### config.mk
export PLATFORM = ihp-sg13g2
export DESIGN_NAME = tele_rx
export DESIGN_NICKNAME = d
export VERILOG_FILES = /design/src/rtl/tele_rx.sv
export SDC_FILE = /design/constraint.sdc
export NUM_CORES = 1
export LEC_CHECK = 0
export BUFFER_PORTS_ARGS = -buffer_cell sg13g2_buf_1
export CORE_MARGIN = 24
export CORE_UTILIZATION = 51
export CTS_CLUSTER_SIZE = 6
export DETAILED_ROUTE_END_ITERATION = 12
export GPL_TIMING_DRIVEN = 0
export PLACE_DENSITY = 0.77
export SYNTH_ARGS = -nofsm -noshare
export SYNTH_HDL_FRONTEND = slang
export SYNTH_SLANG_ARGS = --single-unit
### constraint.sdc
create_clock -name clk -period 1.55 [get_ports clk]
set_clock_uncertainty 0.2 [all_clocks]
set_input_delay 0.0775 -clock clk [delete_from_list [all_inputs] [get_ports clk]]
set_output_delay 0.0775 -clock clk [all_outputs]
set_load 0.05 [all_outputs]
### src/rtl/tele_rx.sv
//==============================================================================
// Module   : tele_rx
// Function : Serial telemetry frame receiver (preamble lock, parity, counters)
// Revision : 1.0
//==============================================================================
`default_nettype none

module tele_rx #(
  parameter int GAP_MIN = 8
) (
  input  logic        clk,
  input  logic        rst,
  input  logic        i_rx,
  output logic        o_rx_flag,
  output logic [6:0]  o_rx_addr,
  output logic [3:0]  o_rx_data,
  output logic        o_rx_err,
  output logic        o_busy,
  output logic [15:0] o_frm_cnt,
  output logic [7:0]  o_err_cnt
);

  localparam logic [2:0] HUNT  = 3'd0;
  localparam logic [2:0] ARMED = 3'd1;
  localparam logic [2:0] PRE   = 3'd2;
  localparam logic [2:0] RECV  = 3'd3;
  localparam logic [2:0] DONE  = 3'd4;

  localparam logic [3:0] GAP_Q = GAP_MIN[3:0];

  logic        rx_q;
  logic [2:0]  state_q, state_d;
  logic [3:0]  zrun_q, zrun_d;
  logic [1:0]  pre_idx_q, pre_idx_d;
  logic [3:0]  bcnt_q, bcnt_d;
  logic [11:0] shreg_q, shreg_d;
  logic        ok_q, ok_d;
  logic        bad_q, bad_d;
  logic        flag_q, flag_d;
  logic        err_q, err_d;
  logic [6:0]  addr_q, addr_d;
  logic [3:0]  data_q, data_d;
  logic [15:0] frm_q, frm_d;
  logic [7:0]  errc_q, errc_d;
  logic        busy;

  // State register and all other flops
  always_ff @(posedge clk or posedge rst) begin
    if (rst) begin
      rx_q      <= 1'b0;
      state_q   <= HUNT;
      zrun_q    <= 4'd0;
      pre_idx_q <= 2'd0;
      bcnt_q    <= 4'd0;
      shreg_q   <= 12'd0;
      ok_q      <= 1'b0;
      bad_q     <= 1'b0;
      flag_q    <= 1'b0;
      err_q     <= 1'b0;
      addr_q    <= 7'd0;
      data_q    <= 4'd0;
      frm_q     <= 16'd0;
      errc_q    <= 8'd0;
    end else begin
      rx_q      <= i_rx;
      state_q   <= state_d;
      zrun_q    <= zrun_d;
      pre_idx_q <= pre_idx_d;
      bcnt_q    <= bcnt_d;
      shreg_q   <= shreg_d;
      ok_q      <= ok_d;
      bad_q     <= bad_d;
      flag_q    <= flag_d;
      err_q     <= err_d;
      addr_q    <= addr_d;
      data_q    <= data_d;
      frm_q     <= frm_d;
      errc_q    <= errc_d;
    end
  end

  // Next-state and framing datapath
  always_comb begin
    state_d   = state_q;
    zrun_d    = zrun_q;
    pre_idx_d = pre_idx_q;
    bcnt_d    = bcnt_q;
    shreg_d   = shreg_q;
    case (state_q)
      HUNT: begin
        if (rx_q) begin
          zrun_d = 4'd0;
        end else begin
          if (zrun_q < GAP_Q) zrun_d = zrun_q + 4'd1;
          if (zrun_d >= GAP_Q) state_d = ARMED;
        end
      end
      ARMED: begin
        if (rx_q) begin
          state_d   = PRE;
          pre_idx_d = 2'd1;
          zrun_d    = 4'd0;
        end
      end
      PRE: begin
        // Remaining preamble bits are 0,1,0 for indices 1,2,3
        if (rx_q != (pre_idx_q == 2'd2)) begin
          state_d = HUNT;
          zrun_d  = {3'd0, ~rx_q};
        end else if (pre_idx_q == 2'd3) begin
          state_d = RECV;
          bcnt_d  = 4'd0;
        end else begin
          pre_idx_d = pre_idx_q + 2'd1;
        end
      end
      RECV: begin
        shreg_d = {shreg_q[10:0], rx_q};
        if (bcnt_q == 4'd11) state_d = DONE;
        else                 bcnt_d  = bcnt_q + 4'd1;
      end
      DONE: begin
        state_d = HUNT;
        zrun_d  = 4'd0;
      end
      default: begin
        state_d = HUNT;
        zrun_d  = 4'd0;
      end
    endcase
  end

  // Outputs: parity verdict is pipelined one stage before the strobes
  always_comb begin
    busy   = (state_q == PRE) || (state_q == RECV) || (state_q == DONE);
    ok_d   = (state_q == DONE) && !(^shreg_q);
    bad_d  = (state_q == DONE) && (^shreg_q);
    flag_d = ok_q;
    err_d  = bad_q;
    addr_d = ok_q ? shreg_q[11:5] : addr_q;
    data_d = ok_q ? shreg_q[4:1]  : data_q;
    frm_d  = frm_q + {15'd0, ok_q};
    errc_d = (bad_q && (errc_q != 8'hFF)) ? errc_q + 8'd1 : errc_q;
  end

  assign o_rx_flag = flag_q;
  assign o_rx_err  = err_q;
  assign o_rx_addr = addr_q;
  assign o_rx_data = data_q;
  assign o_frm_cnt = frm_q;
  assign o_err_cnt = errc_q;
  assign o_busy    = busy;

endmodule

`default_nettype wire

Yosys cells after proc, flatten, opt, wreduce, memory -nomap -nowiden
Cells that the tools add are included.
- register bits after elaboration: 65
- bits of input ports: 3
- output and inout port bits: 38
- $add $sub $neg: 5
- $lt $le $gt $ge: 2
- equality and inequality tests: 19
- muxes and demuxes: 22
- bitwise operators: 2
- reduce and logical (&&, ||, !) cells: 14
- operators with widths (operator ; count):
    $mux W4 ; 9
    $mux W3 ; 6
    $ne A2 B2 Y1 const B ; 9
    $add A16 B1 Y16 ; 1
    $pmux W4 S4 ; 1
    $pmux W3 S4 ; 1
    $reduce_xor A12 Y1 ; 1
    $add A4 B1 Y4 const B ; 2
    $add A8 B1 Y8 const B ; 1
    $ne A8 B8 Y1 const B ; 1
    $pmux W4 S2 ; 1
    $reduce_and A4 Y1 ; 2
    $eq A3 B2 Y1 const B ; 2
    $mux W2 ; 3
    $reduce_and A5 Y1 ; 1
    $eq A2 B2 Y1 const B ; 2
    $eq A4 B4 Y1 const B ; 1
    $ge A4 B4 Y1 const B ; 1
    $lt A4 B4 Y1 const B ; 1
    $pmux W2 S2 ; 1
    $reduce_bool A2 Y1 ; 2
    $eq A3 B1 Y1 const B ; 1
    $eq A3 B3 Y1 const B ; 1
    $logic_and A1 B1 Y1 ; 3
    other kinds (8) ; 10

Logic depth before layout (Yosys ltp)
Gate-level depths: netlist of the first run.
- depth in word-level cells: 8
- mapped depth: 6
- depth with buffers taken out: 5

Least setup slack after synthesis of the first run
Ideal clock, no wire load.
- kind: reg2reg
- start point: reg frm_q[0] (netlist: o_frm_cnt[0])
- end point: reg frm_q[15] (netlist: o_frm_cnt[15])
- setup time: 129 ps
- arrival: 1258 ps
- slack: -37 ps
- stages on the path, launching flop included: 6
- period minus slack after synthesis: 1587 ps
- cell sequence: dfrbpq_1 -> nand4_1 -> nor3_2 -> and4_2 -> nand4_1 -> xnor2_1
- longest elaborated chain between the ends: 1
- RTL lines (element ; RTL line ; RTL):
    start: declaration ; 43 ; logic [15:0] frm_q, frm_d;
    start signal: assignment ; 77 ; frm_q <= frm_d;
    $add A16 B1 Y16 ; 142 ; frm_d = frm_q + {15'd0, ok_q};
    via frm_d[15] ; 43 ;
The timed path passes the listed nets, and every way through them passes these cells.
A chain may end at the register's enable or synchronous reset.

Worst setup path in the final report of the first run
- start point: reg ok_q (netlist: flag_d)
- end point: reg frm_q[15] (netlist: o_frm_cnt[15])
- longest elaborated chain between the ends: 1
- RTL lines (element ; RTL line ; RTL):
    start: declaration ; 37 ; logic ok_q, ok_d;
    start signal: assignment ; 71 ; ok_q <= ok_d;
    $add A16 B1 Y16 ; 142 ;
    via frm_d[15] ; 43 ;
The timed path passes the listed nets, and every way through them passes these cells.

==> results.py, run 1 <==
metrics = {
    "critical_path": {
        "r2r_setup_slack_ns": 0.10,
        "required_ns": 1.56,
        "crit_path_max_fanout": 7,
        "arrival_ns": 1.46,
        "startpoint": "flag_d",
        "path_class": "reg -> reg",
        "r2r-start": "flag_d",
        "ff2ff_path_depth": 6,
        "endpoint_kind": "register",
        "startpoint_type": "register",
        "regToRegEndpoint": "o_frm_cnt[15]",
    },
    "power": {
        "leakage_nw": 269.5,
        "ir_drop_uv": 5058,
        "p_per_area_nw_per_um2": 592.9,
    },
    "synth": {
        "syn_area_um2": 5276,
        "synth_cell_types": 27,
        "ys_ff_latch": 65,
        "synth_fp_nets": 258,
        "avgSynthCellArea_um2": 20.69,
        "yosys_warnings": 1,
        "postSynthCellCount": 255,
        "synth-seq-area-share_pct": 60.35,
    },
    "placement": {
        "gp_congestion": 0.4954,
        "io_buffers": 40,
        "hpwl_um": 6057,
    },
    "grt": {
        "metal3_usage_pct": 8.547,
        "grt_max_degree": 17,
        "use_metal4_pct": 0,
        "gr-max-usage-layer": "Metal2",
        "overflow": 0,
        "track_usage_pct": 5.317,
        "use_metal2_pct": 13.26,
        "antenna_found_initial": 0,
        "grt_pass1_vias": 2099,
        "grt_pass1_wl_um": 13170,
    },
    "routing": {
        "route.vias.total": 2084,
        "wl_um": 8133,
        "via_per_inst": 5.971,
        "dr.pass1.iters": 4,
        "drc": 0,
        "ant_nets": 0,
        "wl_per_cell_um": 23.30,
        "drtIter0Drc": 115,
    },
    "clock_tree": {
        "ctsLongestPathBuffers": 2,
        "htree_levels": 4,
        "cts_buffers": 17,
        "clock_latency_ns": 0.33,
        "clkTransAtPathRegs_ns": 0.03,
        "root_buffer": "buf_4",
        "clock-sinks": 65,
        "tritoncts": "done",
    },
    "floorplan": {
        "floorplan.initialDensity_pct": 53.01,
        "die_width_um": 149.7,
        "ios": 41,
        "taps": 0,
        "coreArea_um2": 9954,
        "die-area_um2": 22410,
        "die_h_um": 149.7,
        "rows": 26,
    },
    "hold_path": {
        "hold_path.class": "reg -> reg",
        "min_from": "bad_q",
        "holdPathEnd": "o_rx_err",
        "hold_depth": 0,
    },
    "timing": {
        "fin_crit_sh_pct": 93.32,
        "drv_slew": 0,
        "setup_tns_ns": 0,
        "max_freq_mhz": 691.3,
        "hold_viol": 0,
        "slew_headroom_pct": 90.22,
        "min_period_ns": 1.446,
        "worst_pin_slew_ns": 0.2453,
        "setup_viol": 0,
        "drv_fanout": 1,
    },
    "final_layout": {
        "fin_util_pct": 62.69,
        "layout_commonest_cell": "dfrbpq_1",
        "drive_above_1_share_pct": 7.450,
        "final_cell_mix": "62 x dfrbpq_1, 61 x buf_1, 26 x mux2_1, 26 x inv_1, 25 x xnor2_1",
        "num_antenna_cells": 0,
        "final_nets": 339,
        "area_growth_pct": 18.26,
        "fillers": 492,
    },
    "run_status": {
        "status": "finished, violations left",
        "violations": "fanout limit",
    },
    "flow_run": {
        "drv_cap": 0,
    },
}
per-layer routing:
layer   vias up  routed length (um)
Metal5        -                   0
Metal4        0                 153
Metal2      935                4221
Metal1     1109                   -
Metal3       40                3759
worst max-delay path by stage:
stage                    end  slack [ns]
2_1_floorplan  o_frm_cnt[15]        0.07
6_report       o_frm_cnt[15]        0.10
4_1_cts               o_busy        0.02
5_1_grt        o_frm_cnt[15]       -0.01
3_3_place_gp   o_frm_cnt[15]        0.01
3_5_place_dp   o_frm_cnt[15]      -0.008
metrics by stage:
step / total power, W / hold WS [ns] / cell area [um^2] / worst slack [ns] / instances
2_1_floorplan: 0.002394 / -0.09027 / 5284 / 0.07385 / 255
3_3_place_gp: 0.002412 / -0.03650 / 5574 / 0.01467 / 295
3_5_place_dp: 0.002424 / -0.03626 / 5683 / -0.008061 / 310
4_1_cts: 0.003722 / 0.04142 / 6213 / 0.02457 / 346
5_1_grt: 0.003812 / 0.05312 / 6240 / -0.01269 / 349
6_report: 0.003699 / 0.04547 / 6240 / 0.1035 / 349
layout make-up:
cell class,instances,area (um^2),share of cell area [%]
Sequential cell,65,3190,51.12
Multi-Input combinational cell,173,1990,31.90
Timing Repair Buffer,62,482.6,7.735
Clock buffer,17,391.9,6.281
Clock inverter,15,81.65,1.309
Inverter,12,67.13,1.076
Buffer,5,36.29,0.5816
state kept, by name (all words and copies together) (netlist names), 2 cells and up:
| register | cells |
|---|---|
| zrun_q | 4 |
| o_rx_data | 4 |
| pre_idx_q | 2 |
| state_q | 3 |
| o_rx_addr | 7 |
| o_err_cnt | 8 |
| o_frm_cnt | 16 |
| shreg_q | 12 |
| bcnt_q | 4 |
logic make-up after synthesis:
logic type	count (synthesis)	share of synthesized area [%]
AOI/OAI and AO/OA	35	6.702
and+or+nand+nor	83	14.10
buffers and inverters	17	1.926
muxes	26	8.941
DFF	65	60.35
xor gates and xnor gates	29	7.978
what timing repair did:
action,in CTS,in global routing
pin swaps,1,2
hold endpoints to repair,12,0
gates resized for setup,0,2
hold buffers,3,0
setup buffers,1,3
endpoints found under the setup margin,1,2
where the power goes:
part / switching [W] / internal [W]
logic: 0.0000620 / 0.0000405
registers: 0.0000141 / 0.00229
clock network: 0.000487 / 0.000806
cell usage after synthesis (all sizes together):
master,number,area [um^2]
a21o,6,76.20
a21oi,12,108.9
a221oi,1,14.52
a22oi,5,54.24
and2,5,45.36
and3,3,38.10
and4,2,30.84
buf,5,36.29
dfrbpq,65,3184
inv,12,65.32
mux2,26,471.7
nand2,20,145.2
nand2b,7,63.50
nand3,11,99.79
nand3b,1,12.70
nand4,5,54.43
nor2,13,94.35
nor2b,6,54.43
nor3,6,61.69
nor4,2,21.77
o21ai,11,99.79
or2,1,9.072
or3,1,12.70
xnor2,25,362.9
xor2,4,58.06
critical path, stage by stage (launching register included):
cell and delay (ns):
dfrbpq_1 0.25, nand4_1 0.13, buf_2 0.11, nor3_2 0.14, and4_2 0.25, nand4_1 0.14
xnor2_1 0.11
Note: power is estimated with default switching activity, not from simulation.
==> run 2, diff against run 1 <==
Settings changed: CORE_UTILIZATION 51 to 53.
Clock period 1.55 ns to 1.9 ns, I/O delays scaled along.
==> run 2 against run 1 <==
Compared with the run above:
- combinational power fell by 20%
- fmax fell by 5.9%
- count of clock-buffer cells in the layout did not move
- total power fell by 19%
- the flow still finishes with violations (fanout limit)
- sequential share of layout area rose by 0.33 points
- core utilization rose by 3.2 points
- design area fell by 0.81%
- sequential power fell by 18%
- clock power fell by 19%
- first-iteration DRC count rose by 17%
- routed wire length fell by 2.1%
==> results.py, run 2 (synthesized netlist as in run 1, its figures left out) <==
metrics = {
    "timing": {
        "hold_ws_ns": 0.007714,
        "slew_headroom_pct": 90.26,
        "drv_slew": 0,
        "setup_viol": 0,
        "worst_pin_slew_ns": 0.2442,
        "max_freq_mhz": 650.5,
        "fin_crit_sh_pct": 80.90,
        "drv_fanout": 1,
        "hold_viol": 0,
        "min_period_ns": 1.537,
        "rsz0062_at_grt": "no",
    },
    "grt": {
        "grt_max_degree": 17,
        "grt_pass1_wl_um": 13040,
        "overflow": 0,
        "track_usage_pct": 5.305,
        "antenna_found_initial": 0,
        "grt_pass1_vias": 2117,
    },
    "final_layout": {
        "seq_area_um2": 3184,
        "num_antenna_cells": 0,
        "area_growth_pct": 17.30,
        "multi_input_area_um2": 1990,
        "final_nets": 335,
        "largest_reg_flops": 16,
        "drive_above_1_share_pct": 5.507,
        "layout_commonest_cell": "dfrbpq_1",
        "fillers": 436,
        "final_cell_mix": "65 x dfrbpq_1, 61 x buf_1, 27 x inv_1, 26 x mux2_1, 25 x xnor2_1",
    },
    "critical_path": {
        "startpoint_type": "register",
        "path_class": "reg -> reg",
        "regToRegEndpoint": "o_frm_cnt[15]",
        "required_ns": 1.91,
        "ff2ff_path_depth": 5,
        "endpoint_kind": "register",
        "arrival_ns": 1.55,
        "r2r-start": "flag_d",
        "crit_path_max_fanout": 7,
        "r2r_setup_slack_ns": 0.36,
    },
    "routing": {
        "drtIter0Drc": 135,
        "dr.pass1.iters": 4,
        "wl_metal4_um": 195,
        "dr_wl_metal3_um": 3828,
        "drc": 0,
        "wirelength_metal2_um": 3939,
        "ant_nets": 0,
        "wl_per_cell_um": 23.08,
        "wl_um": 7963,
        "route.vias.total": 2080,
        "via_per_inst": 6.029,
    },
    "clock_tree": {
        "root_buffer": "buf_4",
        "htree_levels": 4,
        "clkTransAtPathRegs_ns": 0.03,
        "tritoncts": "done",
        "clock-sinks": 65,
        "cts_resized": 0,
        "clock_latency_ns": 0.33,
        "ctsLongestPathBuffers": 2,
        "cts_buffers": 17,
    },
    "placement": {
        "gp_congestion": 0.5126,
        "hpwl_um": 5941,
        "io_buffers": 40,
    },
    "run_status": {
        "violations": "fanout limit",
        "status": "finished, violations left",
    },
    "power": {
        "p_per_area_nw_per_um2": 486.1,
        "power_w": 0.003009,
        "ir_drop_uv": 6087,
        "leakage_nw": 237.0,
    },
    "floorplan": {
        "floorplan.initialDensity_pct": 56.19,
        "rows": 25,
        "die_h_um": 147.8,
        "ios": 41,
        "die-area_um2": 21840,
        "taps": 0,
        "coreArea_um2": 9390,
        "die_width_um": 147.8,
    },
    "flow_run": {
        "drv_cap": 0,
    },
    "hold_path": {
        "hold_path.class": "in -> async",
    },
}
==> run 2: cell types whose count changed in the layout (fill, tap and decap cells not counted), sizes merged <==
cell         delta
buf             -3
dlygate4sd3     -1
==> run 2: area by class of cell <==
class | instances | area share, %
inverter | 12 | 1.055
buffer | 5 | 0.5863
clock buffer | 17 | 6.332
timing repair buffer | 58 | 7.095
sequential | 65 | 51.45
clock inverter | 15 | 1.319
multi-input combinational | 173 | 32.16
==> run 2: worst max path at each step <==
| stage | start | end | slack [ns] | cells past startpoint |
|---|---|---|---|---|
| floorplan | rst | bad_q | 0.26 | 1 |
| global placement | rst | o_rx_addr[0] | -0.15 | 2 |
| detailed placement | flag_d | o_frm_cnt[15] | 0.36 | 5 |
| CTS | flag_d | o_frm_cnt[15] | 0.35 | 5 |
| global route | flag_d | o_frm_cnt[15] | 0.23 | 5 |
| finish | flag_d | o_frm_cnt[15] | 0.36 | 5 |
==> run 2: what timing repair did <==
action                                 4_1_cts  5_1_grt
setup buffers                                0        0
hold buffers                                 1        1
setup endpoints to repair                    0        0
endpoints found under the hold margin        1        1
==> run 2: worst max-delay path: stages, from the launching register on <==
cell	delay, ns
dfrbpq_1	0.25
nand4_1	0.23
nor3_2	0.22
and4_2	0.26
nand4_1	0.15
xnor2_1	0.11
==> run 2: power breakdown <==
| part | switching (W) | internal [W] |
|---|---|---|
| combinational | 0.0000490 | 0.0000321 |
| sequential | 0.0000106 | 0.00187 |
| clock | 0.000393 | 0.000657 |
==> run 2: per-stage QoR <==
stage / utilization, % / setup WS, ns / TNS [ns] / instances / area [um^2]
floorplan: - / 0.2595 / 0 / 255 / 5276
global placement: 59.29 / -0.1547 / -9.196 / 295 / 5567
detailed placement: 60.52 / 0.3560 / 0 / 311 / 5683
CTS: 65.74 / 0.3500 / 0 / 344 / 6173
global route: 65.91 / 0.2344 / 0 / 345 / 6189
finish: 65.91 / 0.3628 / 0 / 345 / 6189
==> run 2: routing by layer <==
layer   part of all wire, %  global-route usage, %  vias up
Metal1                    -                      -     1099
Metal3                   48                  8.885       49
Metal2                   49                  12.67      932
Metal5                    0                      0        -
Metal4                  2.4                0.08430        0
==> run 3, diff against run 2 <==
Settings changed: CORE_UTILIZATION 53 to 51.
Clock period 1.9 ns to 1.3 ns, I/O delays scaled along.
==> run 3 against run 2 <==
Compared with the run above:
- the flow still finishes with violations (fanout limit)
- via count is 1.9% higher
- worst hold slack better by 0.014 ns
- flip-flop and latch count stayed put
- global-route usage is 0.27 points higher
- sequential share of layout area is 1.2 points lower
- die area is 2.6% higher
- count of clock-buffer cells in the layout stayed put
- first-iteration DRC count is 12% lower
- non-clock buffer count is 16 higher
- critical path depth is 1 higher
- register-to-register slack worse by 0.33 ns
==> results.py, run 3 (synthesized netlist as in run 1, its figures left out) <==
metrics = {
    "floorplan": {
        "taps": 0,
        "floorplan.initialDensity_pct": 53.01,
        "die_h_um": 149.7,
        "die_width_um": 149.7,
        "rows": 26,
        "die-area_um2": 22410,
        "coreArea_um2": 9954,
        "ios": 41,
    },
    "clock_tree": {
        "clock_latency_ns": 0.33,
        "cts_buffers": 17,
        "clkTransAtPathRegs_ns": 0.03,
        "tritoncts": "done",
        "root_buffer": "buf_4",
        "clock-sinks": 65,
        "ctsLongestPathBuffers": 2,
        "htree_levels": 4,
    },
    "placement": {
        "io_buffers": 40,
        "place_area_um2": 5701,
        "gp_congestion": 0.5075,
        "hpwl_um": 6113,
    },
    "final_layout": {
        "drive_above_1_share_pct": 11.91,
        "area_growth_pct": 20.87,
        "layout_commonest_cell": "buf_1",
        "largest_reg_flops": 16,
        "final_nets": 351,
        "fin_area_um2": 6378,
        "final_cell_mix": "71 x buf_1, 52 x dfrbpq_1, 26 x mux2_1, 25 x inv_1, 25 x xnor2_1",
        "num_antenna_cells": 0,
        "fillers": 465,
        "fin_util_pct": 64.07,
    },
    "power": {
        "leakage_nw": 266.0,
        "p_per_area_nw_per_um2": 692.9,
        "ir_drop_uv": 5538,
    },
    "routing": {
        "route.vias.total": 2119,
        "drtIter0Drc": 119,
        "wl_per_cell_um": 23.75,
        "ant_nets": 0,
        "wl_um": 8574,
        "dr.pass1.iters": 4,
        "via_per_inst": 5.870,
        "drc": 0,
    },
    "timing": {
        "drv_slew": 0,
        "fin_crit_sh_pct": 97.29,
        "hold_viol": 0,
        "drv_fanout": 1,
        "worst_pin_slew_ns": 0.2538,
        "slew_headroom_pct": 89.88,
        "max_freq_mhz": 790.6,
        "setup_viol": 0,
        "rsz0062_at_grt": "yes",
        "min_period_ns": 1.265,
    },
    "flow_run": {
        "drv_cap": 0,
    },
    "critical_path": {
        "cp_num_buf_inv": 1,
        "startpoint_type": "register",
        "required_ns": 1.31,
        "path_class": "reg -> reg",
        "endpoint_kind": "register",
        "cpPeakStageDelay_ns": 0.20,
        "crit_path_max_fanout": 3,
        "arrival_ns": 1.28,
        "path_delay_family": "simple AND/OR/NAND/NOR gates",
        "slowest_stage": "and4_2",
        "cp_cell_sequence": "nand4_1, nor3_2, and4_2, buf_1, nand3_1, xnor2_1",
    },
    "grt": {
        "overflow": 0,
        "grt_pass1_vias": 2207,
        "track_usage_pct": 5.570,
        "grt_max_degree": 17,
        "grt_pass1_wl_um": 13800,
        "antenna_found_initial": 0,
    },
    "run_status": {
        "violations": "fanout limit",
        "status": "finished, violations left",
    },
    "hold_path": {
        "hold_path.class": "in -> async",
    },
}
## run 3: changes by cell type in the layout (fill, tap and decap cells not counted), sizes merged
cell | previous run | this run
dlygate4sd3 | 2 | 3
buf | 78 | 93
## run 3: stage by stage
step	worst slack (ns)	instances	TNS, ns	power, W	hold WS (ns)
global route	-0.03909	361	-0.1126	0.004553	0.02789
floorplan	-0.1543	255	-0.3522	0.002856	-0.1028
detailed placement	-0.3061	311	-2.422	0.002889	-0.04364
CTS	-0.008747	356	-0.008747	0.004441	0.005661
global placement	-0.2246	295	-1.324	0.002876	-0.04865
finish	0.03521	361	0	0.004419	0.02220
## run 3: worst paths after layout
kind | startpoint | end | slack, ns | cells past startpoint
min in group clk | bad_q | o_rx_err | 0.05 | 0
setup / recovery | flag_d | o_frm_cnt[14] | 0.04 | 6
hold reg to reg | bad_q | o_rx_err | 0.05 | 0
max in group asynchronous | rst | o_frm_cnt[6] | 0.21 | 6
hold / removal | rst | o_frm_cnt[15] | 0.02 | 4
setup reg to reg | flag_d | o_frm_cnt[14] | 0.04 | 6
## run 3: tightest hold or removal path, stage by stage
cell and delay (ns):
buf_1 0.06, inv_2 0.02, buf_1 0.10, buf_1 0.17
## run 3: layout make-up
cell class	instances	area [um^2]	share of cell area (%)
inverter	12	68.95	1.081
sequential	65	3208	50.30
timing repair buffer	74	586.1	9.189
multi-input combinational	173	2003	31.41
clock buffer	17	391.9	6.145
clock inverter	15	81.65	1.280
buffer	5	38.10	0.5974
## run 3: where the power goes
part / total, W / switching, W / internal [W]
sequential: 0.00275 / 0.0000160 / 0.00273
clock: 0.00155 / 0.000589 / 0.000960
combinational: 0.000122 / 0.0000737 / 0.0000488
## run 3: layer usage
layer | global-route usage [%] | wire [um] | vias up
Metal3 | 8.913 | 4067 | 34
Metal2 | 13.94 | 4310 | 956
Metal1 | - | - | 1129
Metal4 | 0 | 196 | 0
Metal5 | 0 | 0 | -
## run 3: what timing repair did
action / CTS / global route
setup buffers: 10 / 6
setup endpoints to repair: 13 / 17
endpoints found under the hold margin: 3 / 0
gates resized for setup: 9 / 6
pin swaps: 5 / 6
hold buffers: 3 / 0
